`src/rtl/node_fifo_validready.sv`:
```
// node_fifo_validready
// Valid/ready pipeline node built around a DEPTH-entry circular buffer.
// up_ready_out, dn_valid_out and level are flop-driven, so the ready path
// between neighbouring nodes is broken; data_out is read from the buffer head.
// Optional feature: define NODE_FIFO_FLUSH_EN to add a synchronous `flush`
// input that empties the buffer (priority over push and pop).
module node_fifo_validready #(
  parameter  int WIDTH = 32,
  parameter  int DEPTH = 4,
  localparam int LW    = $clog2(DEPTH + 1)
) (
  input  logic             clk,
  input  logic             rst,
  input  logic [WIDTH-1:0] data_in,
  input  logic             up_valid_in,
  output logic             up_ready_out,
  output logic [WIDTH-1:0] data_out,
  output logic             dn_valid_out,
  input  logic             dn_ready_in,
`ifdef NODE_FIFO_FLUSH_EN
  input  logic             flush,
`endif
  output logic [LW-1:0]    level
);

  // Pointer width; DEPTH >= 2 guarantees at least one bit.
  localparam int PW = $clog2(DEPTH);

  logic [WIDTH-1:0] r_mem [DEPTH];
  logic [PW-1:0]    r_wp;
  logic [PW-1:0]    r_rp;
  logic [LW-1:0]    r_count;
  logic             r_up_ready;
  logic             r_dn_valid;

  logic             w_up_fire;
  logic             w_dn_fire;
  logic             w_flush;
  logic             w_push;
  logic [PW-1:0]    w_wp_next;
  logic [PW-1:0]    w_rp_next;
  logic [LW-1:0]    w_count_next;

  // Pointer increment that wraps at DEPTH-1, valid for non-power-of-two DEPTH.
  function automatic logic [PW-1:0] ptr_inc(input logic [PW-1:0] p);
    if (p == PW'(DEPTH - 1)) begin
      return '0;
    end else begin
      return p + PW'(1);
    end
  endfunction

  // Handshake decode and next-state computation for pointers and occupancy.
  always_comb begin
`ifdef NODE_FIFO_FLUSH_EN
    w_flush = flush;
`else
    w_flush = 1'b0;
`endif
    w_up_fire = up_valid_in & r_up_ready;
    w_dn_fire = r_dn_valid & dn_ready_in;
    // A push that coincides with a flush is discarded.
    w_push    = w_up_fire & ~w_flush;

    if (w_flush) begin
      w_wp_next = '0;
    end else if (w_up_fire) begin
      w_wp_next = ptr_inc(r_wp);
    end else begin
      w_wp_next = r_wp;
    end

    if (w_flush) begin
      w_rp_next = '0;
    end else if (w_dn_fire) begin
      w_rp_next = ptr_inc(r_rp);
    end else begin
      w_rp_next = r_rp;
    end

    if (w_flush) begin
      w_count_next = '0;
    end else begin
      case ({w_up_fire, w_dn_fire})
        2'b10:   w_count_next = r_count + LW'(1);
        2'b01:   w_count_next = r_count - LW'(1);
        default: w_count_next = r_count;
      endcase
    end
  end

  // Control state and registered handshake outputs; async reset empties the node.
  always_ff @(posedge clk or posedge rst) begin
    if (rst) begin
      r_wp       <= '0;
      r_rp       <= '0;
      r_count    <= '0;
      r_up_ready <= 1'b0;
      r_dn_valid <= 1'b0;
    end else begin
      r_wp       <= w_wp_next;
      r_rp       <= w_rp_next;
      r_count    <= w_count_next;
      r_up_ready <= (w_count_next < LW'(DEPTH));
      r_dn_valid <= (w_count_next != '0);
    end
  end

  // Payload storage; contents are deliberately left unreset.
  always_ff @(posedge clk) begin
    if (w_push) begin
      r_mem[r_wp] <= data_in;
    end
  end

  assign up_ready_out = r_up_ready;
  assign dn_valid_out = r_dn_valid;
  assign level        = r_count;
  assign data_out     = r_mem[r_rp];

endmodule
```
`config.mk`:
```
export PLATFORM = ihp-sg13g2
export DESIGN_NAME = node_fifo_validready
export DESIGN_NICKNAME = d
export VERILOG_FILES = /design/src/rtl/node_fifo_validready.sv
export SDC_FILE = /design/constraint.sdc
export NUM_CORES = 1
export LEC_CHECK = 0
export BUFFER_PORTS_ARGS = -buffer_cell sg13g2_buf_2
export CAP_MARGIN = 20
export CORE_MARGIN = 25
export CORE_UTILIZATION = 40
export CTS_CLUSTER_DIAMETER = 150
export CTS_CLUSTER_SIZE = 5
export DETAILED_ROUTE_END_ITERATION = 10
export PLACE_DENSITY_LB_ADDON = 0.1
export SETUP_SLACK_MARGIN = 0.3
export SKIP_CTS_REPAIR_TIMING = 1
export SYNTH_ARGS = -nofsm -noshare
export SYNTH_HDL_FRONTEND = slang
export SYNTH_SLANG_ARGS = --single-unit
export TNS_END_PERCENT = 50
```
`constraint.sdc`:
```
create_clock -name clk -period 1.4 [get_ports clk]
set_clock_uncertainty 0.15 [all_clocks]
set_input_delay 0.14 -clock clk [delete_from_list [all_inputs] [get_ports clk]]
set_output_delay 0.14 -clock clk [all_outputs]
set_load 0.05 [all_outputs]
```
`ihp-sg13g2_excerpts/config.mk`:
```
# From ihp-sg13g2/config.mk (excerpt)
# A value set with ?= is a default, which the design's own settings replace.
export DONT_USE_CELLS += \
sg13g2_lgcp_1 \
sg13g2_sighold \
sg13g2_slgcp_1 \
sg13g2_dfrbp_2
export IO_PLACER_V ?= Metal2
export IO_PLACER_H ?= Metal3
export CORE_MARGIN ?= 17.5
export PLACE_DENSITY ?= 0.65
export MIN_ROUTING_LAYER    ?= Metal2
export MAX_ROUTING_LAYER    ?= Metal5
```
`ihp-sg13g2_excerpts/tech.lef`:
```
# From ihp-sg13g2/lef/sg13g2_tech.lef (excerpt)
LAYER Metal1
  TYPE ROUTING ;
  DIRECTION HORIZONTAL ;
  PITCH 0.42 ;
  WIDTH 0.16 ;
END Metal1
LAYER Metal2
  TYPE ROUTING ;
  DIRECTION VERTICAL ;
  PITCH 0.48 ;
  WIDTH 0.20 ;
END Metal2
LAYER Metal3
  TYPE ROUTING ;
  DIRECTION HORIZONTAL ;
  PITCH 0.42 ;
  WIDTH 0.20 ;
END Metal3
LAYER Metal4
  TYPE ROUTING ;
  DIRECTION VERTICAL ;
  PITCH 0.48 ;
  WIDTH 0.20 ;
END Metal4
LAYER Metal5
  TYPE ROUTING ;
  DIRECTION HORIZONTAL ;
  PITCH 0.42 ;
  WIDTH 0.20 ;
END Metal5
# From ihp-sg13g2/lef/sg13g2_stdcell.lef (excerpt)
SITE CoreSite
  CLASS CORE ;
  SIZE 0.48 BY 3.78 ;
END CoreSite
```
`ihp-sg13g2_excerpts/setRC.tcl`:
```
# From ihp-sg13g2/setRC.tcl (excerpt)
# Resistance in kohm and capacitance in pF, per um of wire. Final timing uses extracted values instead.
set_layer_rc -layer Metal2 -resistance 2.53519E-03 -capacitance 1.69121E-04
set_layer_rc -layer Metal3 -resistance 1.54329E-03 -capacitance 1.82832E-04
set_layer_rc -layer Metal4 -resistance 6.31424E-04 -capacitance 1.66454E-04
set_layer_rc -layer Metal5 -resistance 6.84051E-04 -capacitance 8.57431E-05
set_wire_rc -signal -resistance 2.07259E-03 -capacitance 1.73072E-04
set_wire_rc -clock -resistance 2.48603E-03 -capacitance 1.44812E-04
```
`ihp-sg13g2_excerpts/cells.lib`:
```
/* Parts of the Liberty data used for synthesis and timing (excerpt, values as in the source).
   Cells: for some kinds of gate, the type with the most total area after synthesis of run 1. It
   also covers part of the worst setup path after layout of run 1. Some of that path's arcs have
   their delay table, in full. Where several tables fit an arc's edges, the slowest sets its delay;
   tables that set no delay on this path are left out. Other cells, attributes and tables are
   omitted. */
/* ihp-sg13g2/lib/sg13g2_stdcell_typ_1p20V_25C.lib */
library (sg13g2_stdcell_typ_1p20V_25C) {
  delay_model : table_lookup;
  capacitive_load_unit (1,pf);
  leakage_power_unit : "1pW";
  time_unit : "1ns";
  voltage_unit : "1V";
  input_threshold_pct_fall : 50;
  input_threshold_pct_rise : 50;
  nom_temperature : 25;
  nom_voltage : 1.2;
  output_threshold_pct_fall : 50;
  output_threshold_pct_rise : 50;
  slew_lower_threshold_pct_fall : 20;
  slew_lower_threshold_pct_rise : 20;
  slew_upper_threshold_pct_fall : 80;
  slew_upper_threshold_pct_rise : 80;
  operating_conditions (sg13g2_stdcell_typ_1p20V_25C) {
    process : 1;
    temperature : 25;
    voltage : 1.2;
  }
  lu_table_template (TIMING_DELAY_7x7ds1) {
    variable_1 : input_net_transition;
    variable_2 : total_output_net_capacitance;
  }
  cell (sg13g2_buf_8) {
    area : 23.5872;
    cell_leakage_power : 692.69;
    pin (X) {
      direction : "output";
      function : "A";
      timing () {
        related_pin : "A";
        timing_sense : positive_unate;
        timing_type : combinational;
        cell_rise (TIMING_DELAY_7x7ds1) {
          index_1 ("0.0186, 0.0966, 0.174, 0.3294, 0.6408, 1.263, 2.5074");
          index_2 ("0.001, 0.1872, 0.312, 0.5184, 0.864, 1.44, 2.4");
          values ( \
            "0.0558704, 0.128711, 0.172578, 0.244419, 0.365035, 0.565099, 0.898737", \
            "0.0936785, 0.167695, 0.211413, 0.283443, 0.403843, 0.604508, 0.938082", \
            "0.118276, 0.194256, 0.23788, 0.309986, 0.430223, 0.630608, 0.964049", \
            "0.153844, 0.234287, 0.277558, 0.348997, 0.468887, 0.668695, 1.00243", \
            "0.202884, 0.292883, 0.335451, 0.406911, 0.526009, 0.725633, 1.05896", \
            "0.269509, 0.377137, 0.419155, 0.489546, 0.608051, 0.806617, 1.13888", \
            "0.359444, 0.487487, 0.536873, 0.606497, 0.725066, 0.923544, 1.25452" \
          );
        }
      }
    }
    pin (A) {
      direction : "input";
      capacitance : 0.00856578;
    }
  }
  cell (sg13g2_dfrbpq_1) {
    area : 48.9888;
    cell_leakage_power : 510.516;
    pin (Q) {
      direction : "output";
      function : "IQ";
    }
    pin (CLK) {
      direction : "input";
      capacitance : 0.00276968;
    }
    pin (D) {
      direction : "input";
      capacitance : 0.00141962;
    }
    pin (RESET_B) {
      direction : "input";
      capacitance : 0.00508666;
    }
    ff (IQ,IQN) {
      clear : "RESET_B'";
      clocked_on : "CLK";
      next_state : "D";
    }
  }
  cell (sg13g2_dfrbpq_2) {
    area : 50.8032;
    pin (Q) {
      direction : "output";
      function : "IQ";
      timing () {
        related_pin : "CLK";
        timing_sense : non_unate;
        timing_type : rising_edge;
        cell_rise (TIMING_DELAY_7x7ds1) {
          index_1 ("0.0186, 0.0966, 0.174, 0.3294, 0.6408, 1.263, 2.5074");
          index_2 ("0.001, 0.0468, 0.078, 0.1296, 0.216, 0.36, 0.6");
          values ( \
            "0.167479, 0.239245, 0.282804, 0.354412, 0.474129, 0.673521, 1.006", \
            "0.205028, 0.276785, 0.320311, 0.392013, 0.511729, 0.711206, 1.04357", \
            "0.230715, 0.302456, 0.345941, 0.417511, 0.537241, 0.736556, 1.0695", \
            "0.269105, 0.340814, 0.384362, 0.455974, 0.575667, 0.774967, 1.10725", \
            "0.3243, 0.396061, 0.439583, 0.511148, 0.630938, 0.830225, 1.16242", \
            "0.400433, 0.47233, 0.515871, 0.587529, 0.707205, 0.906748, 1.23883", \
            "0.502744, 0.575123, 0.618683, 0.690349, 0.810033, 1.00941, 1.34157" \
          );
        }
      }
    }
    pin (CLK) {
      direction : "input";
      capacitance : 0.00277906;
    }
    pin (D) {
      direction : "input";
      capacitance : 0.00142328;
    }
    pin (RESET_B) {
      direction : "input";
      capacitance : 0.00513072;
    }
    ff (IQ,IQN) {
      clear : "RESET_B'";
      clocked_on : "CLK";
      next_state : "D";
    }
  }
  cell (sg13g2_mux2_1) {
    area : 18.144;
    cell_leakage_power : 246.339;
    pin (X) {
      direction : "output";
      function : "(!S*A0)+(S*A1)";
    }
    pin (A0) {
      direction : "input";
      capacitance : 0.00278055;
    }
    pin (A1) {
      direction : "input";
      capacitance : 0.00288461;
    }
    pin (S) {
      direction : "input";
      capacitance : 0.00505031;
    }
  }
  cell (sg13g2_mux4_1) {
    area : 38.1024;
    pin (X) {
      direction : "output";
      function : "(A0*(!S0*!S1))+(A1*(S0*!S1))+(A2*(!S0*S1))+(A3*(S0*S1))";
      timing () {
        related_pin : "S0";
        timing_sense : negative_unate;
        timing_type : combinational;
        when : "(A2 * !A3 * S1)";
        cell_fall (TIMING_DELAY_7x7ds1) {
          index_1 ("0.0186, 0.0966, 0.174, 0.3294, 0.6408, 1.263, 2.5074");
          index_2 ("0.001, 0.0234, 0.039, 0.0648, 0.108, 0.18, 0.3");
          values ( \
            "0.194835, 0.275779, 0.316005, 0.376246, 0.473544, 0.633285, 0.898353", \
            "0.234428, 0.315231, 0.355565, 0.416041, 0.513167, 0.672991, 0.938279", \
            "0.259685, 0.3404, 0.380296, 0.440952, 0.538142, 0.697789, 0.963171", \
            "0.296848, 0.377372, 0.417106, 0.477745, 0.574825, 0.734406, 0.999884", \
            "0.352369, 0.433161, 0.472763, 0.533236, 0.630368, 0.789764, 1.05485", \
            "0.432988, 0.514317, 0.554269, 0.61458, 0.711835, 0.871289, 1.13639", \
            "0.545097, 0.628162, 0.66899, 0.729649, 0.827378, 0.987331, 1.25271" \
          );
        }
      }
    }
    pin (A0) {
      direction : "input";
      capacitance : 0.0027824;
    }
    pin (A1) {
      direction : "input";
      capacitance : 0.00275974;
    }
    pin (A2) {
      direction : "input";
      capacitance : 0.00278105;
    }
    pin (A3) {
      direction : "input";
      capacitance : 0.00284281;
    }
    pin (S0) {
      direction : "input";
      capacitance : 0.00824878;
    }
    pin (S1) {
      direction : "input";
      capacitance : 0.00501805;
    }
  }
  cell (sg13g2_xnor2_1) {
    area : 14.5152;
    cell_leakage_power : 194.767;
    pin (Y) {
      direction : "output";
      function : "!(A^B)";
    }
    pin (A) {
      direction : "input";
      capacitance : 0.00562179;
    }
    pin (B) {
      direction : "input";
      capacitance : 0.00508831;
    }
  }
}
```
### Word-level counts from Yosys, hierarchy flattened

Memory sizes are Yosys's and may differ from the RTL's.
Cells that the tools add are included.

| operators by class | value |
|---|---|
| $add $sub $neg | 4 |
| order comparisons | 1 |
| eq/ne operators | 4 |
| multiplexer cells | 5 |
| bitwise operators | 2 |
| reduce and logical (&&, ||, !) cells | 1 |

Operator list:

| operator | number |
|---|---|
| equality test 2 bit (second input constant) | 3 |
| one-hot mux 3 bit (2 select lines) | 1 |
| adder 2 x 1 -> 2 bit (second input constant) | 2 |
| two-way mux 2 bit | 2 |
| adder 3 x 1 -> 3 bit (second input constant) | 1 |
| < comparator 3 bit (second input constant) | 1 |
| nonzero test 3 bit | 1 |
| subtractor 3 x 1 -> 3 bit (second input constant) | 1 |
| bitwise AND 1 bit | 2 |
| equality test 2 x 1 -> 1 bit (second input constant) | 1 |
| two-way mux 1 bit | 2 |

| word-level totals | value |
|---|---|
| bits in registers | 9 |
| RAM bits | 128 |
| bits of input ports | 36 |
| output and inout port bits | 37 |
| word-level logic and storage cells | 23 |
| memories kept | 1 |

Memory list:

| name | depth | bits a word | read ports | clocked after Yosys merged registers in | wr ports | line | text |
|---|---|---|---|---|---|---|---|
| r_mem | 4 | 32 | 1 | 0 | 1 | 29 | `logic [WIDTH-1:0] r_mem [DEPTH];` |

### Logic depth before layout (Yosys ltp)

Gate-level depths: netlist of run 1.

| depth | value |
|---|---|
| word-level depth | 4 |
| gate-level depth with buffers | 6 |
| gate-level depth less buffers | 4 |

### Worst setup path after synthesis of run 1

Ideal clock, no wire load.

| timing path | value |
|---|---|
| kind | reg-to-reg |
| from | register r_up_ready, in the netlist up_ready_out |
| to | memory r_mem[1][10] |
| setup time | 0.122 ns |
| arrival | 1.056 ns |
| required time | 1.128 ns |
| slack | 0.073 ns |
| cell stages (with the launch flop) | 7 |
| buffers on the path | 2 |
| period minus slack after synthesis | 1.327 ns |
| path through | dfrbpq_1 and2_2 buf_8 nand2_2 nor2_2 buf_8 mux2_1 |

| on the way | value |
|---|---|
| longest elaborated chain between the ends | 3 |

Ends and longest elaborated chain:

| element | line | text |
|---|---|---|
| from (decl) | 33 | `logic r_up_ready;` |
| from (signal assigned) | 104 | `r_up_ready <= (w_count_next < LW'(DEPTH));` |
| bitwise AND 1 bit | 60 | `w_up_fire = up_valid_in & r_up_ready;` |
| two-way mux 1 bit | 111 | `if (w_push) begin` |
| two-way mux 1 bit (not written as such) | 112 | `r_mem[r_wp] <= data_in;` |
| to (decl) | 29 |  |

No other way between the ends.

### Final worst setup path of run 1

| timing path | value |
|---|---|
| from | register r_rp[0] |
| to | output data_out[31] |

| on the way | value |
|---|---|
| longest elaborated chain between the ends | 1 |

Ends and longest elaborated chain:

| element | line | text |
|---|---|---|
| from (decl) | 31 | `logic [PW-1:0] r_rp;` |
| from (signal assigned) | 102 | `r_rp <= w_rp_next;` |
| memory read (4 x 32 bit) | -- |  |
| to (decl) | 17 | `output logic [WIDTH-1:0] data_out,` |

No other way between the ends.

### Use of the excerpt's cells after synthesis of run 1

Cells by type:

| cell | number | area of all instances (µm²) |
|---|---|---|
| dfrbpq_1 | 137 | 6711.5 |
| mux2_1 | 128 | 2322.4 |
| mux4_1 | 32 | 1219.3 |
| buf_8 | 11 | 259.5 |
| xnor2_1 | 8 | 116.1 |
| types not in the excerpt (21) | 41 | 435.4 |
| all cells | 357 | 11064.1 |

### Cell delays on the worst setup path of the routed design of run 1

With extracted wires. A load is pins plus wire; the timer also models wire resistance, so a delay can differ from the table's value at that load.

| start of the path | value |
|---|---|
| kind | reg-to-output |
| clock arrival at the launching flip-flop | 0.3674 ns |

Arcs:

| cell | timing arc | transitions | input wire delay (ns) | slew at the input (ns) | fanout | output load (pF) | cell delay (ns) |
|---|---|---|---|---|---|---|---|
| dfrbpq_2 | CLK to Q | rise to rise | 0.0000 | 0.0246 | 2 | 0.0199 | 0.1998 |
| buf_8 | A to X | rise to rise | 0.0002 | 0.0526 | 4 | 0.0642 | 0.0965 |
| buf_16 | A to X | rise to rise | 0.0018 | 0.0449 | 6 | 0.0820 | 0.0834 |
| mux4_1 | S0 to X | rise to fall | 0.0009 | 0.0338 | 1 | 0.0171 | 0.2603 |
| buf_8 | A to X | fall to fall | 0.0004 | 0.0830 | 1 | 0.0532 | 0.1119 |

| end of the path | value |
|---|---|
| arrival | 1.1236 ns |
| required time | 1.1100 ns |
| slack | -0.0136 ns |

==> run_results.csv, run 1 <==
group,metric,value,unit
global_routing,grt.overflow.total,0,
critical_path,cp-end-kind,"output port",
yosys,ys.warnings.count,1,
cells_and_area,synthToLayoutAreaGrowth,45.4,%
global_routing,antenna_found_initial,0,
floorplanning,row_count,43,
sta,finalSetupViolCount,3,
yosys,yosysUniqueCellTypes,26,
hold_path,hold_path_class,"in -> reg",
sta,worst_pin_slew,228,ps
routing,routed_via_density,5.35,
floorplanning,dieHeight,216,microns
cells_and_area,num_antenna_cells,0,
critical_path,r2r_setup_slack,270,ps
critical_path,setup.worst_path.start_class,"register",
sta,setup_ws,-13.6,ps
yosys,synth_area,11100,sq um
routing,wl_per_cell,28.4,microns
floorplanning,die_w,216,microns
yosys,synth_ff_type,"dfrbpq_1",
sta,fmax,707,MHz
global_routing,grt_pass1_wl,29.1,mm
cells_and_area,final_nets,710,
power,peakVddDrop,12.3,mV
sta,fin_crit_sh,1.01,
placement,gp_congestion,0.497,
global_routing,grt_util_all_layers,0.0552,
run_status,status,"finished with violations",
power,p_leak,852,nW
routing,ant_nets,0,
routing,drt_iter0_markers,101,
clock_tree,clk_latency,370,ps
sta,min_period,1410,ps
cells_and_area,drive_gt1_frac,0.258,
floorplanning,die_area,46800,sq um
placement,io_buffers,72,
sta,grt_setup_unrepaired,"yes",
critical_path,worstPathArrival,1120,ps
floorplanning,core_area,26900,sq um
sta,relSlewSlack,0.909,
clock_tree,cts_max_path_buffers,3,
global_routing,grt_max_degree,17,
run_status,violations,"max-fanout violations, negative setup slack",
cells_and_area,final-seq-area,6720,sq um
routing,firstDrtPassIters,4,
job,cap_violations,0,
clock_tree,path_clk_slew,30,ps
power,power.density,1320,nW/um^2
yosys,synth_seq_cells,137,
cells_and_area,fillers,1244,
clock_tree,cts_tree,"built",
yosys,syn_area_per_cell,31.0,sq um
routing,vias,3641,
power,total_power,21.2,mW
critical_path,worstSetupPathType,"reg -> out",
hold_path,hold_start,"up_valid_in",
routing,dr_wl_metal4,97,microns
clock_tree,clock-sinks,137,
routing,wl,19.3,mm
routing,wl_metal3,8.98,mm
cells_and_area,multi_input_area,3890,sq um
clock_tree,cts_root_buffer,"buf_8",
critical_path,reg2reg_to,"r_mem[3][25]",
sta,hold_viol,0,
yosys,yosysSeqAreaShare,0.607,
floorplanning,io_pins,73,
placement,pre_cts_ws,168,ps
critical_path,reg2reg_depth,6,
sta,fanout_violations,1,
routing,metal2_length,10.3,mm
yosys,synthCells,357,
sta,finalSetupTns,-18.6,ps
clock_tree,htree_levels,5,
critical_path,required,1110,ps
hold_path,min_path_cells,5,
sta,drv_slew,0,
floorplanning,taps,0,
routing,drc,0,
critical_path,reg2reg_from,"up_ready_out",
global_routing,first_global_vias,4034,
floorplanning,start_util,0.411,
clock_tree,cts_buffers,49,
placement,hpwl,13.6,mm
critical_path,cp_max_fo,6,
hold_path,holdPathEnd,"r_wp[1]",
## final cells by class
type / instances / area share
clock buffer: 49 / 0.0935
clock inverter: 9 / 0.00305
inverter: 2 / 0.000677
multi-input combinational: 190 / 0.242
sequential: 137 / 0.418
tie: 128 / 0.0577
timing repair buffer: 166 / 0.185
## flip-flops by register name, indices dropped and copies added (netlist names)
name / count
r_mem: 128
r_wp: 2
dn_valid_out: 1
level: 3
up_ready_out: 1
r_rp: 2
## power by group
group          internal [mW]  switching [mW]  total [mW]
registers               8.03           0.724        8.76
clock network           3.40            1.41        4.81
logic                   4.39            3.29        7.68
total                   15.8            5.42        21.2
## worst max path at each step
| stage | startpoint | to | slack (ps) |
|---|---|---|---|
| 6_report | r_rp[0] | data_out[31] | -10 |
| 5_1_grt | r_rp[0] | data_out[4] | -90 |
| 4_1_cts | r_rp[0] | data_out[16] | -180 |
| 3_5_place_dp | up_valid_in | r_mem[1][23] | 170 |
| 3_3_place_gp | up_valid_in | r_mem[1][24] | 200 |
| 2_1_floorplan | up_ready_out | r_mem[1][10] | 170 |
## layout by cell type, fill, tap and decap left out, types with 6 or more instances in the layout
| master | synthesis | layout |
|---|---|---|
| inv_1 | 2 | 11 |
| buf_1 | 7 | 16 |
| mux4_1 | 32 | 32 |
| tiehi | 1 | 128 |
| buf_2 | 5 | 39 |
| xnor2_1 | 8 | 8 |
| buf_16 | 1 | 34 |
| dlygate4sd3_1 | 0 | 35 |
| dfrbpq_1 | 137 | 131 |
| buf_4 | 3 | 27 |
| mux2_1 | 128 | 128 |
| buf_8 | 11 | 64 |
| dfrbpq_2 | 0 | 6 |
## routing by layer
layer	vias to the layer above	share of wire	track usage
Metal1	1985	-	-
Metal2	1642	0.53	0.129
Metal3	14	0.46	0.0949
Metal4	0	0.0050	0
Metal5	-	0	0
## critical path, cell delays in order, from the launching register on
cell	delay, ps
dfrbpq_2	200
buf_8	100
buf_16	80
mux4_1	260
buf_8	110
## through the flow
step                utilization  area, sq um  hold slack, ps  std cells
detailed placement        0.472        12700             159        565
global placement          0.472        12700             158        565
global route              0.598        16100            8.61        681
CTS                       0.530        14300            -186        623
floorplan                     -        12000             119        484
finish                    0.598        16100            4.90        681
## cell families after synthesis
| kind of cell | after synthesis | synth area share |
|---|---|---|
| AND/OR/NAND/NOR | 18 | 0.0166 |
| AO/OA/AOI/OAI | 3 | 0.00311 |
| buffers and inverters | 29 | 0.0412 |
| other | 1 | 0.000656 |
| multiplexers | 160 | 0.320 |
| XOR/XNOR | 9 | 0.0118 |
| flip-flops | 137 | 0.607 |
## Yosys cell counts (3+ instances only)
cell type | count | share of area
dfrbpq_1 | 137 | 0.61
mux2_1 | 128 | 0.21
mux4_1 | 32 | 0.11
buf_8 | 11 | 0.023
xnor2_1 | 8 | 0.010
buf_1 | 7 | 0.0046
buf_2 | 5 | 0.0041
buf_4 | 3 | 0.0039
No activity file was read; power rests on OpenSTA's default activity.
==> inputs of run 2 (changes only) <==
--- a/config.mk
+++ b/config.mk
@@ -12,6 +12,7 @@
 export CTS_CLUSTER_DIAMETER = 150
 export CTS_CLUSTER_SIZE = 5
 export DETAILED_ROUTE_END_ITERATION = 10
+export HOLD_SLACK_MARGIN = 0.08
 export PLACE_DENSITY_LB_ADDON = 0.1
 export SETUP_SLACK_MARGIN = 0.3
 export SKIP_CTS_REPAIR_TIMING = 1
==> constraint.sdc (replaced) <==
create_clock -name clk -period 1.48 [get_ports clk]
set_clock_uncertainty 0.15 [all_clocks]
set_input_delay 0.148 -clock clk [delete_from_list [all_inputs] [get_ports clk]]
set_output_delay 0.148 -clock clk [all_outputs]
set_load 0.05 [all_outputs]
==> run 2 against run 1 <==
  * The flow finishes with violations (max-fanout violations)
  * Total power is 5.6% lower
  * Combinational power is 5.9% lower
  * Wire length stayed put
  * Sequential power is 5.5% lower
  * Largest power group unchanged
==> run_results.csv, run 2 (synthesized netlist as in run 1, its figures left out) <==
group,metric,value,unit
run_status,status,"finished with violations",
run_status,violations,"max-fanout violations",
job,cap_violations,0,
clock_tree,cts_buffers,49,
cells_and_area,drive_gt1_frac,0.248,
global_routing,grt.overflow.total,0,
cells_and_area,regMostFlops,"r_mem",
routing,routed_via_density,5.27,
critical_path,cp-end-kind,"output port",
critical_path,worstSetupPathType,"reg -> out",
cells_and_area,final_common_cell,"dfrbpq_1",
floorplanning,io_pins,73,
floorplanning,die_area,46800,sq um
cells_and_area,layout_common_cells,"dfrbpq_1 (134), mux2_1 (128), tiehi (128)",
cells_and_area,largest_reg_flops,128,
clock_tree,path_clk_slew,30,ps
routing,drc,0,
sta,fmax,692,MHz
power,p_seq_frac,0.413,
placement,gp_congestion,0.489,
critical_path,required,1180,ps
sta,drv_slew,0,
power,p_clk_frac,0.226,
floorplanning,taps,0,
floorplanning,start_util,0.411,
power,p_switching,5.13,mW
critical_path,setup.worst_path.start_class,"register",
routing,ant_nets,0,
clock_tree,htree_levels,5,
sta,fin_crit_sh,0.977,
cells_and_area,final_nets,703,
power,total_power,20.1,mW
routing,wl,19.3,mm
power,p_comb_frac,0.361,
placement,placed_area,12600,sq um
floorplanning,core_area,26900,sq um
hold_path,hold_start,"up_valid_in",
clock_tree,cts_root_buffer,"buf_8",
global_routing,grt_util_all_layers,0.0545,
global_routing,grt_max_degree,17,
power,peakVddDrop,16.0,mV
clock_tree,clock-sinks,137,
cells_and_area,synthToLayoutAreaGrowth,41.5,%
routing,firstDrtPassIters,4,
global_routing,first_global_vias,3873,
power,power.density,1280,nW/um^2
global_routing,antenna_found_initial,0,
floorplanning,row_count,43,
sta,worst_pin_slew,383,ps
placement,hpwl,13.8,mm
sta,fanout_violations,1,
critical_path,worstPathArrival,1150,ps
sta,finalSetupViolCount,0,
floorplanning,dieHeight,216,microns
power,cellInternalPower,14.9,mW
routing,vias,3553,
global_routing,grt_pass1_wl,28.6,mm
placement,io_buffers,72,
clock_tree,clk_latency,360,ps
clock_tree,cts_max_path_buffers,3,
cells_and_area,fin_area,15700,sq um
critical_path,reg2reg_from,"up_ready_out",
hold_path,hold_path_class,"in -> reg",
sta,hold_viol,0,
critical_path,cp_max_fo,8,
critical_path,crit_path_start,"r_rp[0]",
sta,grt_setup_unrepaired,"yes",
routing,wl_per_cell,28.7,microns
cells_and_area,num_antenna_cells,0,
power,swShare,0.256,
sta,min_period,1450,ps
routing,drt_iter0_markers,95,
sta,relSlewSlack,0.847,
power,p_leak,852,nW
floorplanning,die_w,216,microns
clock_tree,cts_tree,"built",
==> run 2: cell count changes in the layout (fill, tap and decap cells not counted), sizes merged <==
cell / before / now
buf: 180 / 173
==> run 2: worst max-delay path, stage by stage, from the launching register on <==
cell and delay [ps]:
dfrbpq_2 220, buf_8 90, buf_16 80, buf_8 70
mux4_1 220, buf_4 110
==> run 2: final timing paths <==
check | end | slack (ps) | cells past startpoint
max | data_out[15] | 30 | 5
min in group asynchronous | r_rp[1] | 320 | 3
min | level[1] | 20 | 5
max in group asynchronous | up_ready_out | 620 | 4
min reg2reg | r_mem[1][12] | 160 | 1
max reg2reg | r_mem[0][2] | 220 | 4
==> run 2: power by group through the flow <==
stage	clock (mW)	combinational (mW)	sequential, mW
after floorplan	0	4.59	8.12
after global placement	0	5.82	8.27
after detailed placement	0	5.83	8.32
after CTS	4.61	5.87	8.29
after global routing	4.79	7.64	8.45
final	4.54	7.23	8.28
==> run 2: area by class of cell <==
cell class	count	area, sq um
Multi-Input combinational cell	190	3890
Fill cell	1337	11300
Tie cell	128	929
Clock buffer	49	1500
Clock inverter	9	49.0
Sequential cell	137	6720
Inverter	2	10.9
Timing Repair Buffer	159	2560
==> run 2: metal layers <==
| metal | routed length [microns] | vias to the layer above | part of all wire | track usage |
|---|---|---|---|---|
| Metal5 | 0 | - | 0 | 0 |
| Metal4 | 42 | 0 | 0.0022 | 0 |
| Metal3 | 8870 | 17 | 0.46 | 0.0941 |
| Metal2 | 10400 | 1569 | 0.54 | 0.127 |
| Metal1 | - | 1967 | - | - |
==> run 2: metrics by stage <==
step	utilization	worst slack [ps]	hold slack (ps)	std cells	setup TNS [ps]
final	0.582	34.0	19.2	674	0
after global routing	0.582	-41.7	10.7	674	-380
after CTS	0.525	-191	-177	622	-3640
after detailed placement	0.467	137	160	564	0
after global placement	0.467	129	158	564	0
after floorplan	-	247	127	484	0
==> inputs of run 3 (changes only) <==
--- a/config.mk
+++ b/config.mk
@@ -5,15 +5,16 @@
 export SDC_FILE = /design/constraint.sdc
 export NUM_CORES = 1
 export LEC_CHECK = 0
-export BUFFER_PORTS_ARGS = -buffer_cell sg13g2_buf_2
 export CAP_MARGIN = 20
 export CORE_MARGIN = 25
 export CORE_UTILIZATION = 40
 export CTS_CLUSTER_DIAMETER = 150
 export CTS_CLUSTER_SIZE = 5
 export DETAILED_ROUTE_END_ITERATION = 10
+export DONT_BUFFER_PORTS = 1
 export HOLD_SLACK_MARGIN = 0.08
 export PLACE_DENSITY_LB_ADDON = 0.1
+export REMOVE_ABC_BUFFERS = 1
 export SETUP_SLACK_MARGIN = 0.3
 export SKIP_CTS_REPAIR_TIMING = 1
 export SYNTH_ARGS = -nofsm -noshare
==> run 3 against run 2 <==
  * The flow still finishes with violations (max-fanout violations)
  * Critical path depth is 1 lower
  * Sequential cell count stayed put
  * Sequential power is 0.5% lower
  * Highest routed layer unchanged
==> run_results.csv, run 3 (synthesized netlist as in run 1, its figures left out) <==
group,metric,value,unit
cells_and_area,synthToLayoutAreaGrowth,38.3,%
cells_and_area,final_util,0.568,
cells_and_area,final_cells,631,
floorplanning,row_count,43,
critical_path,worstSetupPathType,"reg -> out",
cells_and_area,fin_area,15300,sq um
cells_and_area,final_common_cell,"dfrbpq_1",
sta,finalSetupViolCount,0,
sta,fanout_violations,1,
floorplanning,dieHeight,216,microns
critical_path,cp-end-kind,"output port",
clock_tree,path_clk_slew,30,ps
run_status,violations,"max-fanout violations",
power,power.density,1320,nW/um^2
critical_path,cp_max_fo,7,
floorplanning,die_area,46800,sq um
cells_and_area,largest_reg_flops,128,
hold_path,hold_path_class,"in -> async",
placement,hpwl,13.4,mm
global_routing,first_global_vias,3773,
clock_tree,clock-sinks,137,
clock_tree,clk_latency,370,ps
routing,drt_iter0_markers,105,
global_routing,grt.overflow.total,0,
placement,placed_area,12600,sq um
floorplanning,core_area,26900,sq um
global_routing,antenna_found_initial,0,
sta,fmax,699,MHz
cells_and_area,final_nets,660,
clock_tree,cts_buffers,49,
critical_path,required,1180,ps
cells_and_area,num_antenna_cells,0,
routing,firstDrtPassIters,4,
power,peakVddDrop,19.0,mV
clock_tree,cts_root_buffer,"buf_8",
sta,fin_crit_sh,0.966,
global_routing,grt_pass1_wl,27.6,mm
routing,ant_nets,0,
sta,worst_pin_slew,234,ps
routing,metal2_length,9.52,mm
cells_and_area,drive_gt1_frac,0.201,
power,p_leak,880,nW
clock_tree,cts_tree,"built",
sta,grt_setup_unrepaired,"yes",
routing,drc,0,
power,total_power,20.1,mW
global_routing,grt_max_degree,17,
critical_path,setup.worst_path.start_class,"register",
routing,wl_per_cell,29.1,microns
placement,io_buffers,0,
cells_and_area,regMostFlops,"r_mem",
cells_and_area,fillers,1303,
floorplanning,start_util,0.411,
sta,min_period,1430,ps
routing,vias,3413,
global_routing,grt_util_all_layers,0.0530,
floorplanning,io_pins,73,
routing,wl,18.3,mm
routing,routed_via_density,5.41,
placement,gp_congestion,0.488,
sta,relSlewSlack,0.906,
sta,hold_viol,0,
floorplanning,die_w,216,microns
routing,dr_wl_metal4,40,microns
clock_tree,htree_levels,5,
job,cap_violations,0,
placement,dp_cells,524,
routing,wl_metal3,8.78,mm
floorplanning,taps,0,
critical_path,worstPathArrival,1130,ps
clock_tree,cts_max_path_buffers,3,
cells_and_area,layout_common_cells,"dfrbpq_1 (133), mux2_1 (128), tiehi (128)",
run_status,status,"finished with violations",
sta,drv_slew,0,
==> run 3: final timing paths <==
check,start,end,slack [ps],depth (start not counted)
worst max-delay path,r_rp[0],data_out[28],50,4
worst min-delay path,rst,level[2],150,2
worst max register to register,up_ready_out,r_mem[0][29],310,5
worst min register to register,r_wp[1],r_wp[1],160,1
max in group asynchronous,rst,r_wp[0],740,3
min in group clk,r_wp[1],r_wp[1],160,1
==> run 3: worst max-delay path, stage by stage (launching register included) <==
cell	delay, ps
dfrbpq_2	210
buf_2	100
buf_8	100
mux4_1	260
buf_8	110
==> run 3: report_power, final <==
part | switching [mW] | total (mW) | internal [mW]
clock | 1.34 | 4.56 | 3.22
combinational | 3.12 | 7.34 | 4.22
sequential | 0.647 | 8.24 | 7.59
==> run 3: layout make-up <==
| type | count | area [sq um] | share of cell area |
|---|---|---|---|
| timing repair buffer | 116 | 2200 | 0.144 |
| clock inverter | 9 | 49.0 | 0.00320 |
| tie | 128 | 929 | 0.0607 |
| multi-input combinational | 190 | 3890 | 0.254 |
| sequential | 137 | 6720 | 0.439 |
| clock buffer | 49 | 1500 | 0.0983 |
| inverter | 2 | 10.9 | 0.000711 |
==> run 3: metrics by stage <==
stage,hold slack [ps],setup TNS [ps],worst slack (ps)
final,155,0,49.7
after global routing,152,-152,-28.6
after global placement,130,0,174
after CTS,-265,-5350,-209
after floorplan,127,-63250,-654
after detailed placement,130,0,112
==> run 3: layer usage <==
layer   global-route usage  share of wire
Metal5                   0              0
Metal3              0.0926           0.48
Metal2               0.122           0.52
Metal4                   0         0.0022
